==> src/rtl/line_buffer_ctrl.sv <==
// line_buffer_ctrl: write/read sequencer for a 3-line feature buffer.
// Counts columns and rows of the incoming pixel stream, rotates the write
// among three line banks, and flags when a full 3-row window column is
// available at the (1-cycle latency) memory outputs.
module line_buffer_ctrl #(
    parameter int AWIDTH   = 10,
    parameter int MEM_SIZE = 512
) (
    input  logic              clk,
    input  logic              reset_n,
    input  logic [AWIDTH-1:0] cfg_width,
    input  logic [AWIDTH-1:0] cfg_height,
    input  logic              start,
    input  logic              in_valid,
    output logic              busy,
    output logic              cfg_err,
    output logic              wr_en,
    output logic [1:0]        wr_bank,
    output logic [AWIDTH-1:0] wr_addr,
    output logic [1:0]        top_bank,
    output logic [1:0]        mid_bank,
    output logic              win_valid,
    output logic [AWIDTH-1:0] win_col,
    output logic [AWIDTH-1:0] win_row,
    output logic              frame_done
);

    typedef enum logic [1:0] {
        IDLE,
        FILL,
        STREAM,
        DONE
    } state_t;

    // One extra bit so MEM_SIZE itself is representable in the compare.
    localparam logic [AWIDTH:0] MAX_WIDTH = (AWIDTH+1)'(MEM_SIZE);

    state_t            state;
    state_t            state_next;
    logic [AWIDTH-1:0] width_q;
    logic [AWIDTH-1:0] height_q;
    logic [AWIDTH-1:0] col;
    logic [AWIDTH-1:0] row;
    logic              accept;
    logic              eol;
    logic              last_pix;
    logic              cfg_legal;
    logic              start_ok;
    logic [1:0]        wr_bank_next;

    assign cfg_legal    = (cfg_width != '0) && ({1'b0, cfg_width} <= MAX_WIDTH) &&
                          (cfg_height != '0);
    assign start_ok     = (state == IDLE) && start && cfg_legal;
    assign accept       = in_valid && busy;
    assign eol          = (col == (width_q - AWIDTH'(1)));
    assign last_pix     = eol && (row == (height_q - AWIDTH'(1)));
    assign wr_bank_next = (wr_bank == 2'd2) ? 2'd0 : wr_bank + 2'd1;
    assign wr_en        = accept;
    assign wr_addr      = col;

    // State register.
    always_ff @(posedge clk or negedge reset_n) begin
        if (!reset_n) begin
            state <= IDLE;
        end else begin
            state <= state_next;
        end
    end

    // Next-state decode plus the state-derived busy/frame_done outputs.
    always_comb begin
        state_next = state;
        busy       = 1'b0;
        frame_done = 1'b0;
        case (state)
            IDLE: begin
                if (start_ok) begin
                    state_next = FILL;
                end
            end
            FILL: begin
                busy = 1'b1;
                if (accept && last_pix) begin
                    state_next = DONE;
                end else if (accept && eol && (row == AWIDTH'(1))) begin
                    state_next = STREAM;
                end
            end
            STREAM: begin
                busy = 1'b1;
                if (accept && last_pix) begin
                    state_next = DONE;
                end
            end
            DONE: begin
                frame_done = 1'b1;
                state_next = IDLE;
            end
            default: begin
                state_next = IDLE;
            end
        endcase
    end

    // Config latch, column/row counters and bank rotation.  The last pixel of
    // a frame freezes everything so counters never run past the frame end.
    // Start also restores the top/mid bank assignment so every frame begins
    // from the same bank layout, whatever height the previous frame had.
    always_ff @(posedge clk or negedge reset_n) begin
        if (!reset_n) begin
            width_q  <= '0;
            height_q <= '0;
            col      <= '0;
            row      <= '0;
            wr_bank  <= 2'd0;
            mid_bank <= 2'd2;
            top_bank <= 2'd1;
        end else if (start_ok) begin
            width_q  <= cfg_width;
            height_q <= cfg_height;
            col      <= '0;
            row      <= '0;
            wr_bank  <= 2'd0;
            mid_bank <= 2'd2;
            top_bank <= 2'd1;
        end else if (accept && !last_pix) begin
            if (eol) begin
                col      <= '0;
                row      <= row + AWIDTH'(1);
                top_bank <= mid_bank;
                mid_bank <= wr_bank;
                wr_bank  <= wr_bank_next;
            end else begin
                col <= col + AWIDTH'(1);
            end
        end
    end

    // Window flag and coordinates delayed one cycle to line up with the
    // bank read data; the error pulse is registered alongside.
    always_ff @(posedge clk or negedge reset_n) begin
        if (!reset_n) begin
            cfg_err   <= 1'b0;
            win_valid <= 1'b0;
            win_col   <= '0;
            win_row   <= '0;
        end else begin
            cfg_err   <= (state == IDLE) && start && !cfg_legal;
            win_valid <= accept && (state == STREAM);
            if (accept) begin
                win_col <= col;
                win_row <= row;
            end
        end
    end

endmodule

==> config.mk <==
export PLATFORM = ihp-sg13g2
export DESIGN_NAME = line_buffer_ctrl
export DESIGN_NICKNAME = d
export VERILOG_FILES = /design/src/rtl/line_buffer_ctrl.sv
export SDC_FILE = /design/constraint.sdc
export NUM_CORES = 1
export LEC_CHECK = 0
export ABC_AREA = 1
export BUFFER_PORTS_ARGS = -buffer_cell sg13g2_buf_2
export CAP_MARGIN = 20
export CORE_MARGIN = 25
export CORE_UTILIZATION = 27
export CTS_CLUSTER_SIZE = 6
export DETAILED_ROUTE_END_ITERATION = 12
export GPL_TIMING_DRIVEN = 0
export REMOVE_ABC_BUFFERS = 1
export SYNTH_ARGS = -nofsm -noshare
export SYNTH_HDL_FRONTEND = slang
export SYNTH_SLANG_ARGS = --single-unit
==> constraint.sdc <==
create_clock -name clk -period 2.58 [get_ports clk]
set_input_delay 0.258 -clock clk [delete_from_list [all_inputs] [get_ports clk]]
set_output_delay 0.258 -clock clk [all_outputs]
set_load 0.05 [all_outputs]
Word level (Yosys, flattened, before mapping). Index checks and enable logic that the tools add are counted.

Flip-flop bits (word level): 70. Input bits: 24. Output and inout bits: 41. Word-level logic and storage cells: 73.

$add $sub $neg: 5. Magnitude comparators: 1. Equality and inequality tests: 10. Mux-type cells: 23. Reductions and logical operators: 22.

Operators with widths (number): $mux W10 (6); $mux W2 (14); $add A10 B1 Y10 const B (2); $eq A10 B10 Y1 (2); $reduce_bool A10 Y1 (2); $sub A10 B1 Y10 const B (2); $logic_and A1 B1 Y1 (12); $eq A10 B1 Y1 const B (1); $le A10 B10 Y1 const B (1); $pmux W2 S4 (1); $eq A2 B2 Y1 const B (3); $ne A2 B2 Y1 const B (2); $reduce_bool A2 Y1 (2); $ne A3 B3 Y1 const B (1); $reduce_and A3 Y1 (1); $add A2 B1 Y2 const B (1); $eq A2 B1 Y1 const B (1); $logic_not A1 Y1 (2); $logic_not A2 Y1 (1); $mux W1 (2); $reduce_and A2 Y1 (1); $reduce_or A2 Y1 (1).

Depth between registers and ports, before layout. Gate-level depths: netlist of run 1.

Depth in word-level cells: 9. Gate-level depth with buffers: 19.

Worst setup path before layout of run 1. OpenSTA, ideal clock, no wires.

Kind: register to register. From: register col[1] (netlist: wr_addr[1]). To: register wr_bank[1]. Library setup time: 118 ps. Data arrival time: 1446 ps. Required time: 2462 ps. Setup slack: 1016 ps. Cell stages (with the launch flop): 18. Buffers on the path: 1. Clock period less this slack: 1564 ps. Cells stage by stage: dfrbpq_1 > xnor2_1 > nand2_1 > nand2_1 > nor2b_1 > nand2_1 > nor2_1 > nand2_1 > nor2_1 > nand2_1 > nor2_2 > nand2_2 > nand2_2 > nand2_2 > nand2_2 > buf_8 > nand2_1 > nand2_1.

Cells in the longest elaborated chain, start to end: 6.

Ends and longest elaborated chain: start, declared (RTL line 42) `logic [AWIDTH-1:0] col;`; start signal, assigned (RTL line 134) `col <= col + AWIDTH'(1);`; $eq A10 B10 Y1 * (RTL line 55) `assign eol = (col == (width_q - AWIDTH'(1)));`; $logic_and A1 B1 Y1 (RTL line 56) `assign last_pix = eol && (row == (height_q - AWIDTH'(1)));`; $logic_not A1 Y1 (RTL line 126) `end else if (accept && !last_pix) begin`; $logic_and A1 B1 Y1 (RTL line 126); $reduce_bool A2 Y1 (no source line); $reduce_and A2 Y1 (no source line) *; end signal, assigned (RTL line 132) `wr_bank <= wr_bank_next;`; end, declared (RTL line 18) `output logic [1:0] wr_bank,`.

Every way passes the cells marked *; elsewhere a longest branch is shown, timed or not. A chain may end at the register's enable or synchronous reset.

Worst setup path after layout of run 1.
From: register height_q[1]. To: register row[9].

Cells in the longest elaborated chain, start to end: 7.

Ends and longest elaborated chain: start, declared (RTL line 41) `logic [AWIDTH-1:0] height_q;`; start signal, assigned (RTL line 120) `height_q <= cfg_height;`; $sub A10 B1 Y10 (RTL line 56); $eq A10 B10 Y1 (RTL line 56); $logic_and A1 B1 Y1 (RTL line 56); $logic_not A1 Y1 (RTL line 126); $logic_and A1 B1 Y1 (RTL line 126); $reduce_bool A2 Y1 (no source line); $reduce_and A2 Y1 (no source line); end signal, assigned (RTL line 129) `row <= row + AWIDTH'(1);`; end, declared (RTL line 43) `logic [AWIDTH-1:0] row;`.

Every way passes these cells.

==> results of run 1 <==
[layer usage]
metal   track usage  part of all wire
Metal2       0.1094              0.51
Metal3      0.08125              0.47
Metal4    0.0005848             0.014
Metal5            0                 0
[cells in the final DEF, fill, tap and decap left out, types with 6 or more instances in the layout]
master / count
sg13g2_a21oi_1: 30
sg13g2_buf_1: 35
sg13g2_buf_16: 16
sg13g2_buf_2: 64
sg13g2_dfrbpq_1: 70
sg13g2_inv_1: 71
sg13g2_mux2_1: 6
sg13g2_nand2_1: 132
sg13g2_nand2_2: 6
sg13g2_nand3_1: 24
sg13g2_nand4_1: 7
sg13g2_nor2_1: 60
sg13g2_nor2_2: 7
sg13g2_nor2b_1: 7
sg13g2_nor3_1: 17
sg13g2_o21ai_1: 24
sg13g2_xnor2_1: 25
[cell type report]
type	count	share of cell area
Clock buffer	17	0.08728
Inverter	62	0.03952
Clock inverter	10	0.006340
Timing Repair Buffer	100	0.09890
Multi-Input combinational cell	358	0.3686
Sequential cell	70	0.3994
[stage by stage]
stage	hold slack, ns	total power [mW]	worst slack, ns
after floorplan	0.2658	3.214	0.1743
after global placement	0.2776	3.638	-0.8392
after detailed placement	0.2841	3.678	0.1450
after CTS	0.1215	5.042	0.1851
after global routing	0.1276	5.244	0.005312
final	0.1439	4.981	0.2493
[worst max path at each step]
stage | startpoint | to | slack, ns | depth (start not counted)
final | height_q[1] | row[9] | 0.25 | 22
after global routing | height_q[1] | mid_bank[1] | 0.005 | 22
after CTS | height_q[1] | row[9] | 0.19 | 21
after detailed placement | cfg_width[7] | row[9] | 0.14 | 15
after global placement | cfg_width[7] | mid_bank[0] | -0.84 | 11
after floorplan | state[0] | wr_bank[1] | 0.17 | 9
[registers in the layout, indices dropped and copies added, names as in the netlist]
signal     count
height_q      10
row           10
width_q       10
win_col       10
win_row       10
wr_addr       10
mid_bank       2
state          2
top_bank       2
wr_bank        2
cfg_err        1
win_valid      1
[kinds of logic (layout without fill, tap and decap cells)]
group | after synthesis | after routing | share of synthesized area
XOR/XNOR | 26 | 26 | 0.05331
multiplexers | 6 | 6 | 0.01538
AND/OR/NAND/NOR | 272 | 272 | 0.3091
buffers and inverters | 79 | 189 | 0.06868
flip-flops | 70 | 70 | 0.4844
AO/OA/AOI/OAI | 54 | 54 | 0.06920
[worst register-to-register path, stage by stage, from the launching register on]
cell and delay, ns:
sg13g2_dfrbpq_1 0.23, sg13g2_nor2_2 0.12, sg13g2_nand4_1 0.15, sg13g2_buf_4 0.11
sg13g2_inv_1 0.04, sg13g2_nand2b_2 0.07, sg13g2_nand2_1 0.05, sg13g2_nand2_1 0.05
sg13g2_nand2_1 0.04, sg13g2_nand2_1 0.05, sg13g2_nor2_1 0.06, sg13g2_nand2_1 0.06
sg13g2_nor2_2 0.11, sg13g2_nand2_2 0.09, sg13g2_nand2_2 0.04, sg13g2_nand2_2 0.04
sg13g2_buf_1 0.11, sg13g2_buf_1 0.17, sg13g2_nand2_2 0.08, sg13g2_buf_1 0.21
sg13g2_buf_1 0.21, sg13g2_nand2_1 0.08, sg13g2_nand2_1 0.04
[report_power, final]
group	switching (mW)	total, mW	internal [mW]
clock	0.402	1.34	0.938
sequential	0.187	2.17	1.98
combinational	0.969	1.47	0.502
total	1.56	4.98	3.42
==> flow_summary_export.csv, run 1 <==
group,metric,value,unit
run_status,status,"complete, but fails checks",
run_status,violations,"max-fanout violations",
power,power.static_leakage,1102,nW
worst_hold_path,min-delay-path-class,"in -> reg",
synthesis,syn_inst,507,
global_routing,antenna_found_initial,0,
worst_setup_path,worstRegToRegCells,22,
floorplan,design.die.area,44910,sq um
cells_and_area,layout-drive-gt1-share,0.1621,
cells_and_area,antennaDiodeCount,0,
global_routing,wire_length_of_the_first_global_routing_pass,23.44,mm
run,cap_violations,0,
worst_setup_path,endpoint_kind,"flip-flop",
cells_and_area,synthToLayoutAreaGrowth,21.27,%
synthesis,ys_seq_area_frac,0.4844,
detailed_routing,metal4_wirelength,217,um
detailed_routing,routed_wire_length_per_instance,24.88,um
detailed_routing,routed-via-count,3399,
global_routing,first_global_vias,3497,
global_routing,global_route.usage.total,0.04710,
cells_and_area,finalInstanceArea,8586,sq um
floorplan,floorplan.tapcells,0,
detailed_routing,drt-initial-drc-count,100,
worst_setup_path,critical_path.max_fanout,8,
synthesis,synth.lib_cells_used.distinct,23,
detailed_routing,totalWireLength,15.35,mm
placement,gpl.final_weighted_congestion,0.5095,
timing,fin_crit,2.331,ns
floorplan,die_width,211.9,um
detailed_routing,detail_route.wirelength.metal2,7.854,mm
detailed_routing,drt_drc_violations_left,0,
timing,clock.fmax,429.1,MHz
worst_setup_path,cp_slowest_cell,"sg13g2_dfrbpq_1",
timing,skew,0.007516,ns
synthesis,post-synth-top-count-cell,"sg13g2_nand2_1",
synthesis,syn-cell-area,7080,sq um
worst_hold_path,worstHoldStart,"in_valid",
timing,finalSetupViolations,0,
cells_and_area,final_nets,633,
timing,setup-tns-final,0,ns
worst_setup_path,crit_path_max_incr_delay,0.23,ns
cts,cts-htree-levels,4,
timing,number_of_max_fanout_violations_in_the_final_report,1,
worst_setup_path,worstSetupPathType,"reg -> reg",
worst_setup_path,cp_top_family,"simple AND/OR/NAND/NOR gates",
cells_and_area,seq_area,3429,sq um
cts,cts_root_buf,"sg13g2_buf_8",
cts,post_cts_hold_buffer_count,0,
synthesis,synth_seq_cells,70,
floorplan,die_h,211.9,um
worst_hold_path,hold_path_depth,3,
synthesis,synthesis.area_per_instance,13.96,sq um
placement,buffer_ports.inserted,64,
floorplan,core-area,25600,sq um
floorplan,starting_utilization_of_the_core_area,0.2765,
worst_setup_path,worst_ep_required_time,2.76,ns
timing,period_share,0.9034,
detailed_routing,metal3WireLength,7.282,mm
timing,drv_slew,0,
cells_and_area,layout.core_utilization,0.3353,
worst_setup_path,startpoint_type,"flip-flop",
timing,hold_viol_final,0,
floorplan,ios,65,
power,power_density,580.1,nW/um^2
detailed_routing,drtAntennaViolNets,0,
worst_setup_path,crit_path_cell_trace,"nor2_2 > nand4_1 > buf_4 > inv_1 > nand2b_2 > nand2_1 > nand2_1 > nand2_1 > nand2_1 > nor2_1 > nand2_1 > nor2_2 > nand2_2 > nand2_2 > nand2_2 > buf_1 > buf_1 > nand2_2 > buf_1 > buf_1 > nand2_1 > nand2_1",
placement,detailed_place.area,7767,sq um
timing,max-slew-margin-rel,0.8789,
worst_setup_path,ff2ff_setup_slack,0.25,ns
placement,dp_cells,589,
cts,worst_skew_pair.late_latency,0.30,ns
worst_setup_path,most_used_cell_cp,"sg13g2_nand2_1",
synthesis,ys.warnings.count,1,
cells_and_area,filler_cell_count,1709,
worst_setup_path,r2r_start,"height_q[1]",
cts,numCtsBuffers,17,
worst_setup_path,worstReg2RegEnd,"row[9]",
worst_setup_path,path_buf_inv,6,
timing,grt_setup_unrepaired,"no",
global_routing,remaining_overflow_grt,0,
cts,post-cts-setup-buffer-count,0,
synthesis,post_synth_main_area_contributors,"sg13g2_dfrbpq_1, sg13g2_nand2_1, sg13g2_nor2_1, sg13g2_xnor2_1, sg13g2_inv_1",
timing,worst_slew_pin_slew,0.3036,ns
synthesis,synth.cells.most_frequent,"sg13g2_nand2_1, sg13g2_dfrbpq_1, sg13g2_inv_1",
cts,worst_setup_hold_path_clk_slew,0.03,ns
synthesis,synth.largest_area_cell,"sg13g2_dfrbpq_1",
floorplan,floorplan.rows,42,
worst_hold_path,hold-path-endpoint,"win_valid",
cells_and_area,finish.cell_count_without_fillers,617,
synthesis,post-synth-top-area-fraction,0.4844,
cells_and_area,multiInputGateArea,3164,sq um
placement,detailedPlacementHpwl,12.06,mm
cts,cts.repair.resized,0,
global_routing,largest_net_degree_at_the_start_of_global_routing,17,
detailed_routing,post_drt_via_cell_ratio,5.509,
worst_setup_path,arrival,2.51,ns
detailed_routing,first_pass_iters,4,
cts,cts.sinks,70,
synthesis,ys.flop_type,"sg13g2_dfrbpq_1",
cts,cts_tree,"done",
power,worst_ir_drop_vdd,0.02017,V
cts,cts_buffer_depth,2,
(Power assumes the default switching activity.)
==> run 2: changes to the inputs <==
- clock period: 2.58 -> 2.25 ns (I/O delays scaled with it)
==> flow_summary_export.csv, run 2 (synthesis results as in run 1) <==
group,metric,value,unit
run_status,status,"complete, but fails checks",
run_status,violations,"max-fanout violations",
floorplan,floorplan.tapcells,0,
cts,cts_tree,"done",
cells_and_area,layout_commonest_cell,"sg13g2_nand2_1",
timing,drv_slew,0,
global_routing,remaining_overflow_grt,0,
floorplan,ios,65,
global_routing,gr-max-usage-layer,"Metal2",
cts,cts-htree-levels,4,
placement,detailed_place.area,7767,sq um
global_routing,grtUsagemetal4,0.0005848,
cells_and_area,final_nets,635,
detailed_routing,drtAntennaViolNets,0,
worst_setup_path,worst_ep_required_time,2.43,ns
timing,finalSetupViolations,0,
global_routing,first_global_vias,3503,
worst_setup_path,crit_path_cell_trace,"nor2_2 > nand4_1 > buf_4 > inv_1 > nand2b_2 > nand2_1 > nand2_1 > nand2_1 > nand2_1 > nor2_1 > nand2_1 > nor2_2 > nand2_2 > nand2_2 > nand2_2 > buf_1 > buf_4 > nand2_2 > buf_4 > buf_4 > nand2_1 > nand2_1",
timing,clock.fmax,494.6,MHz
cts,cts_buffer_depth,2,
cells_and_area,layout_common_cells,"sg13g2_nand2_1, sg13g2_inv_1, sg13g2_dfrbpq_1, sg13g2_buf_2, sg13g2_nor2_1",
floorplan,core-area,25600,sq um
cts,cts_root_buf,"sg13g2_buf_8",
floorplan,starting_utilization_of_the_core_area,0.2765,
cells_and_area,layout-drive-gt1-share,0.1696,
timing,skew,0.004391,ns
floorplan,die_width,211.9,um
timing,hold_viol_final,0,
worst_hold_path,min-delay-path-class,"in -> reg",
timing,period_share,0.8985,
detailed_routing,first_pass_iters,4,
detailed_routing,routed_wire_length_per_instance,24.84,um
detailed_routing,post_drt_via_cell_ratio,5.483,
placement,detailedPlacementHpwl,12.06,mm
placement,buffer_ports.inserted,64,
global_routing,antenna_found_initial,0,
placement,gpl.final_weighted_congestion,0.5095,
cts,post_cts_hold_buffer_count,0,
run,cap_violations,0,
detailed_routing,routed-via-count,3394,
detailed_routing,drt_drc_violations_left,0,
worst_setup_path,cp_slowest_cell,"sg13g2_dfrbpq_2",
placement,dp_cells,589,
timing,max-slew-margin-rel,0.8772,
power,power.static_leakage,1100,nW
cts,worst_skew_pair.late_latency,0.30,ns
timing,fin_crit,2.022,ns
global_routing,grt_util_metal2,0.1097,
cts,numCtsBuffers,17,
detailed_routing,metal4_wirelength,286,um
worst_setup_path,arrival,2.20,ns
cells_and_area,finalInstanceArea,8626,sq um
timing,number_of_max_fanout_violations_in_the_final_report,1,
worst_setup_path,worstSetupPathType,"reg -> reg",
timing,worst_slew_pin_slew,0.3078,ns
cts,cts.sinks,70,
worst_setup_path,endpoint_kind,"flip-flop",
cells_and_area,finish.cell_count_without_fillers,619,
detailed_routing,detail_route.wirelength.metal2,7.790,mm
detailed_routing,drt-initial-drc-count,106,
detailed_routing,metal3WireLength,7.300,mm
cts,worst_setup_hold_path_clk_slew,0.03,ns
power,power_density,662.9,nW/um^2
global_routing,global_route.usage.total,0.04721,
global_routing,wire_length_of_the_first_global_routing_pass,23.51,mm
worst_setup_path,most_used_cell_cp,"sg13g2_nand2_1",
cells_and_area,synthToLayoutAreaGrowth,21.83,%
floorplan,die_h,211.9,um
cells_and_area,layout.core_utilization,0.3369,
power,worst_ir_drop_vdd,0.02315,V
worst_setup_path,critical_path.max_fanout,8,
cells_and_area,antennaDiodeCount,0,
global_routing,grt_use_metal3,0.08132,
detailed_routing,totalWireLength,15.38,mm
power,report.power.total,5.718,mW
worst_setup_path,startpoint_type,"flip-flop",
floorplan,floorplan.rows,42,
worst_setup_path,cp_top_family,"simple AND/OR/NAND/NOR gates",
worst_setup_path,crit_path_max_incr_delay,0.21,ns
floorplan,design.die.area,44910,sq um
worst_setup_path,path_buf_inv,6,
global_routing,largest_net_degree_at_the_start_of_global_routing,17,
timing,grt_setup_unrepaired,"no",
run 2: cell types whose count changed in the layout (fill, tap and decap cells not counted):
cell / previous run / this run
sg13g2_buf_4: 1 / 4
sg13g2_buf_1: 35 / 33
sg13g2_buf_2: 64 / 65
sg13g2_dfrbpq_1: 70 / 69
sg13g2_dfrbpq_2: 0 / 1
run 2: path summary, 6_finish.rpt:
check / startpoint / endpoint / slack [ns] / cells past startpoint
setup / recovery: height_q[1] / row[9] / 0.23 / 22
hold / removal: in_valid / win_valid / 0.11 / 3
setup reg to reg: height_q[1] / row[9] / 0.23 / 22
hold reg to reg: top_bank[1] / top_bank[1] / 0.29 / 2
max in group asynchronous: reset_n / width_q[3] / 1.26 / 5
min in group asynchronous: reset_n / win_row[7] / 0.42 / 3
run 2: per-layer routing:
metal,vias up,share of wire
Metal5,-,0
Metal2,1478,0.51
Metal1,1871,-
Metal4,0,0.019
Metal3,45,0.47
run 2: report_power, final:
part           internal [mW]  switching (mW)  total [mW]
registers               2.27           0.214        2.49
logic                  0.582            1.11        1.69
clock network           1.08           0.460        1.54
run 2: worst register-to-register path: cells and delay by family, from the launching register on:
| kind | cells | stage delay [ns] |
|---|---|---|
| DFF | 1 | 0.21 |
| and+or+nand+nor | 16 | 1.07 |
| buffers and inverters | 6 | 0.63 |
run 2: through the flow:
stage          TNS (ns)  hold WS (ns)  setup slack [ns]
2_1_floorplan    -2.477        0.2658           -0.1557
3_3_place_gp     -27.39        0.2776            -1.136
3_5_place_dp     -1.140        0.2841           -0.1520
4_1_cts               0       0.08852           0.04500
5_1_grt               0       0.09460         0.0002467
6_report              0        0.1143            0.2284
run 2: what timing repair did:
action                                  in CTS  in global routing
endpoints found under the setup margin       8                 14
gates resized for setup                      2                  6
setup buffers                                1                  2
gates cloned                                 0                  0
pin swaps                                    1                  2
run 2: layout make-up:
cell class | count | area (sq um)
Fill cell | 1711 | 16980
Sequential cell | 70 | 3431
Multi-Input combinational cell | 358 | 3164
Timing Repair Buffer | 102 | 887.2
Clock buffer | 17 | 749.3
Inverter | 62 | 339.3
Clock inverter | 10 | 54.43
==> run 3: changes to the inputs <==
- CORE_UTILIZATION: 27 -> 45
- PLACE_DENSITY: unset -> 0.66
==> flow_summary_export.csv, run 3 (synthesis results as in run 1) <==
group,metric,value,unit
run_status,status,"complete, but fails checks",
run_status,violations,"max-fanout violations",
floorplan,die_h,175.4,um
global_routing,remaining_overflow_grt,0,
worst_setup_path,crit_path_cell_trace,"nor2_2 > nand3_1 > nor2_1 > nand2b_2 > nor2_2 > nand2b_1 > nand2_1 > xnor2_1 > nor2_1 > nand2_1 > nand2_1 > buf_2 > nand2_2 > buf_4 > buf_4 > nand2_1 > nand2_1",
cells_and_area,final_nets,629,
cts,cts.sinks,70,
detailed_routing,first_pass_iters,4,
power,power_density,617.6,nW/um^2
timing,fin_crit,2.009,ns
cells_and_area,layout.core_utilization,0.5447,
worst_setup_path,crit_path_max_incr_delay,0.22,ns
floorplan,core-area,15100,sq um
global_routing,grt_util_metal2,0.1653,
cts,cts-htree-levels,4,
detailed_routing,drt_drc_violations_left,0,
cells_and_area,finish.cell_count_without_fillers,613,
timing,hold_viol_final,0,
worst_setup_path,endpoint,"row[6]",
timing,max-slew-margin-rel,0.8827,
detailed_routing,totalWireLength,14.58,mm
global_routing,antenna_found_initial,0,
floorplan,floorplan.rows,32,
worst_setup_path,worstReg2RegEnd,"row[6]",
worst_hold_path,min-delay-path-class,"in -> reg",
timing,period_share,0.8930,
cells_and_area,antennaDiodeCount,0,
global_routing,grtUsagemetal4,0.002743,
cells_and_area,layout_common_cells,"sg13g2_nand2_1, sg13g2_inv_1, sg13g2_dfrbpq_1, sg13g2_buf_2, sg13g2_nor2_1",
global_routing,wire_length_of_the_first_global_routing_pass,23.31,mm
power,report.power.total,5.079,mW
worst_setup_path,arrival,2.23,ns
timing,skew,0.004278,ns
detailed_routing,drt-initial-drc-count,213,
placement,detailedPlacementHpwl,11.74,mm
floorplan,starting_utilization_of_the_core_area,0.4690,
placement,gpl.final_weighted_congestion,0.5066,
cells_and_area,layout-drive-gt1-share,0.1697,
worst_setup_path,ff2ff_setup_slack,0.24,ns
worst_setup_path,critical_path.max_fanout,8,
worst_setup_path,startpoint_type,"flip-flop",
placement,buffer_ports.inserted,64,
timing,worst_slew_pin_slew,0.2941,ns
cts,cts_buffer_depth,2,
floorplan,floorplan.tapcells,0,
detailed_routing,post_drt_via_cell_ratio,5.680,
cts,cts_tree,"done",
cells_and_area,synthToLayoutAreaGrowth,16.15,%
global_routing,gr-max-usage-layer,"Metal2",
worst_setup_path,setup_crit_start,"width_q[0]",
cells_and_area,finalInstanceArea,8223,sq um
worst_setup_path,worst_ep_required_time,2.47,ns
worst_setup_path,cp_slowest_cell,"sg13g2_dfrbpq_1",
detailed_routing,drtAntennaViolNets,0,
worst_setup_path,worstSetupPathType,"reg -> reg",
worst_setup_path,r2r_start,"width_q[0]",
timing,finalSetupViolations,0,
worst_setup_path,worstRegToRegCells,17,
global_routing,global_route.usage.total,0.06590,
global_routing,first_global_vias,3666,
placement,dp_cells,586,
cts,cts_root_buf,"sg13g2_buf_4",
worst_hold_path,hold_path_depth,3,
cts,numCtsBuffers,17,
power,worst_ir_drop_vdd,0.007832,V
worst_setup_path,most_used_cell_cp,"sg13g2_nand2_1",
placement,detailed_place.area,7746,sq um
timing,number_of_max_fanout_violations_in_the_final_report,1,
power,power.static_leakage,460.7,nW
global_routing,largest_net_degree_at_the_start_of_global_routing,17,
timing,clock.fmax,497.7,MHz
cells_and_area,layout_commonest_cell,"sg13g2_nand2_1",
cts,worst_skew_pair.late_latency,0.33,ns
floorplan,design.die.area,30780,sq um
timing,drv_slew,0,
floorplan,ios,65,
global_routing,grt_use_metal3,0.1027,
floorplan,die_width,175.4,um
detailed_routing,routed_wire_length_per_instance,23.78,um
worst_setup_path,endpoint_kind,"flip-flop",
detailed_routing,routed-via-count,3482,
timing,grt_setup_unrepaired,"no",
run,cap_violations,0,
cts,worst_setup_hold_path_clk_slew,0.03,ns
[run 3: changes by cell type in the layout (fill, tap and decap cells not counted)]
cell | before | now
sg13g2_buf_1 | 33 | 27
sg13g2_buf_16 | 16 | 0
sg13g2_buf_4 | 4 | 5
sg13g2_buf_8 | 1 | 16
sg13g2_dfrbpq_1 | 69 | 70
sg13g2_dfrbpq_2 | 1 | 0
[run 3: worst max-delay path: cells and delay by family, from the launching register on]
kind	cells	cell delay [ns]
and+or+nand+nor	13	1.12
xor gates and xnor gates	1	0.09
buffers and inverters	3	0.46
DFF	1	0.22
[run 3: where the power goes]
part           internal [mW]  switching [mW]
Sequential              2.27           0.215
Clock                  0.549           0.363
Combinational          0.579            1.11
Total                   3.40            1.68
[run 3: layout make-up]
cell class | count | area (sq um)
clock buffers | 17 | 391.9
clock inverters | 10 | 54.43
fillers | 909 | 6873
inverters | 62 | 339.3
multi-input cells | 358 | 3164
flip-flops and latches | 70 | 3429
repair buffers | 96 | 843.7
[run 3: how the worst min path moves through the flow]
stage / slack [ns] / from / to
2_1_floorplan: 0.27 / top_bank[0] / top_bank[0]
3_3_place_gp: 0.28 / top_bank[0] / top_bank[0]
3_5_place_dp: 0.28 / top_bank[1] / top_bank[1]
4_1_cts: 0.06 / cfg_height[3] / height_q[3]
5_1_grt: 0.06 / cfg_width[3] / width_q[3]
6_report: 0.08 / cfg_height[3] / height_q[3]
[run 3: what timing repair did]
action | in CTS | in global routing
setup buffers | 1 | 0
pin swaps | 0 | 2
hold buffers | 0 | 0
cloned | 0 | 0
resized for setup | 1 | 6
endpoints found under the setup margin | 8 | 15
[run 3: per-stage QoR]
stage / setup WS [ns] / TNS (ns) / hold slack [ns]
6_report: 0.2409 / 0 / 0.07845
5_1_grt: 0.01445 / 0 / 0.06095
4_1_cts: 0.01331 / 0 / 0.06346
3_5_place_dp: -0.2538 / -2.214 / 0.2796
3_3_place_gp: -0.9363 / -22.01 / 0.2760
2_1_floorplan: -0.1557 / -2.477 / 0.2658
[run 3: per-layer routing]
metal | wire [um] | vias to the layer above
Metal1 | - | 1857
Metal2 | 7968 | 1553
Metal3 | 6148 | 68
Metal4 | 430 | 4
Metal5 | 33 | -
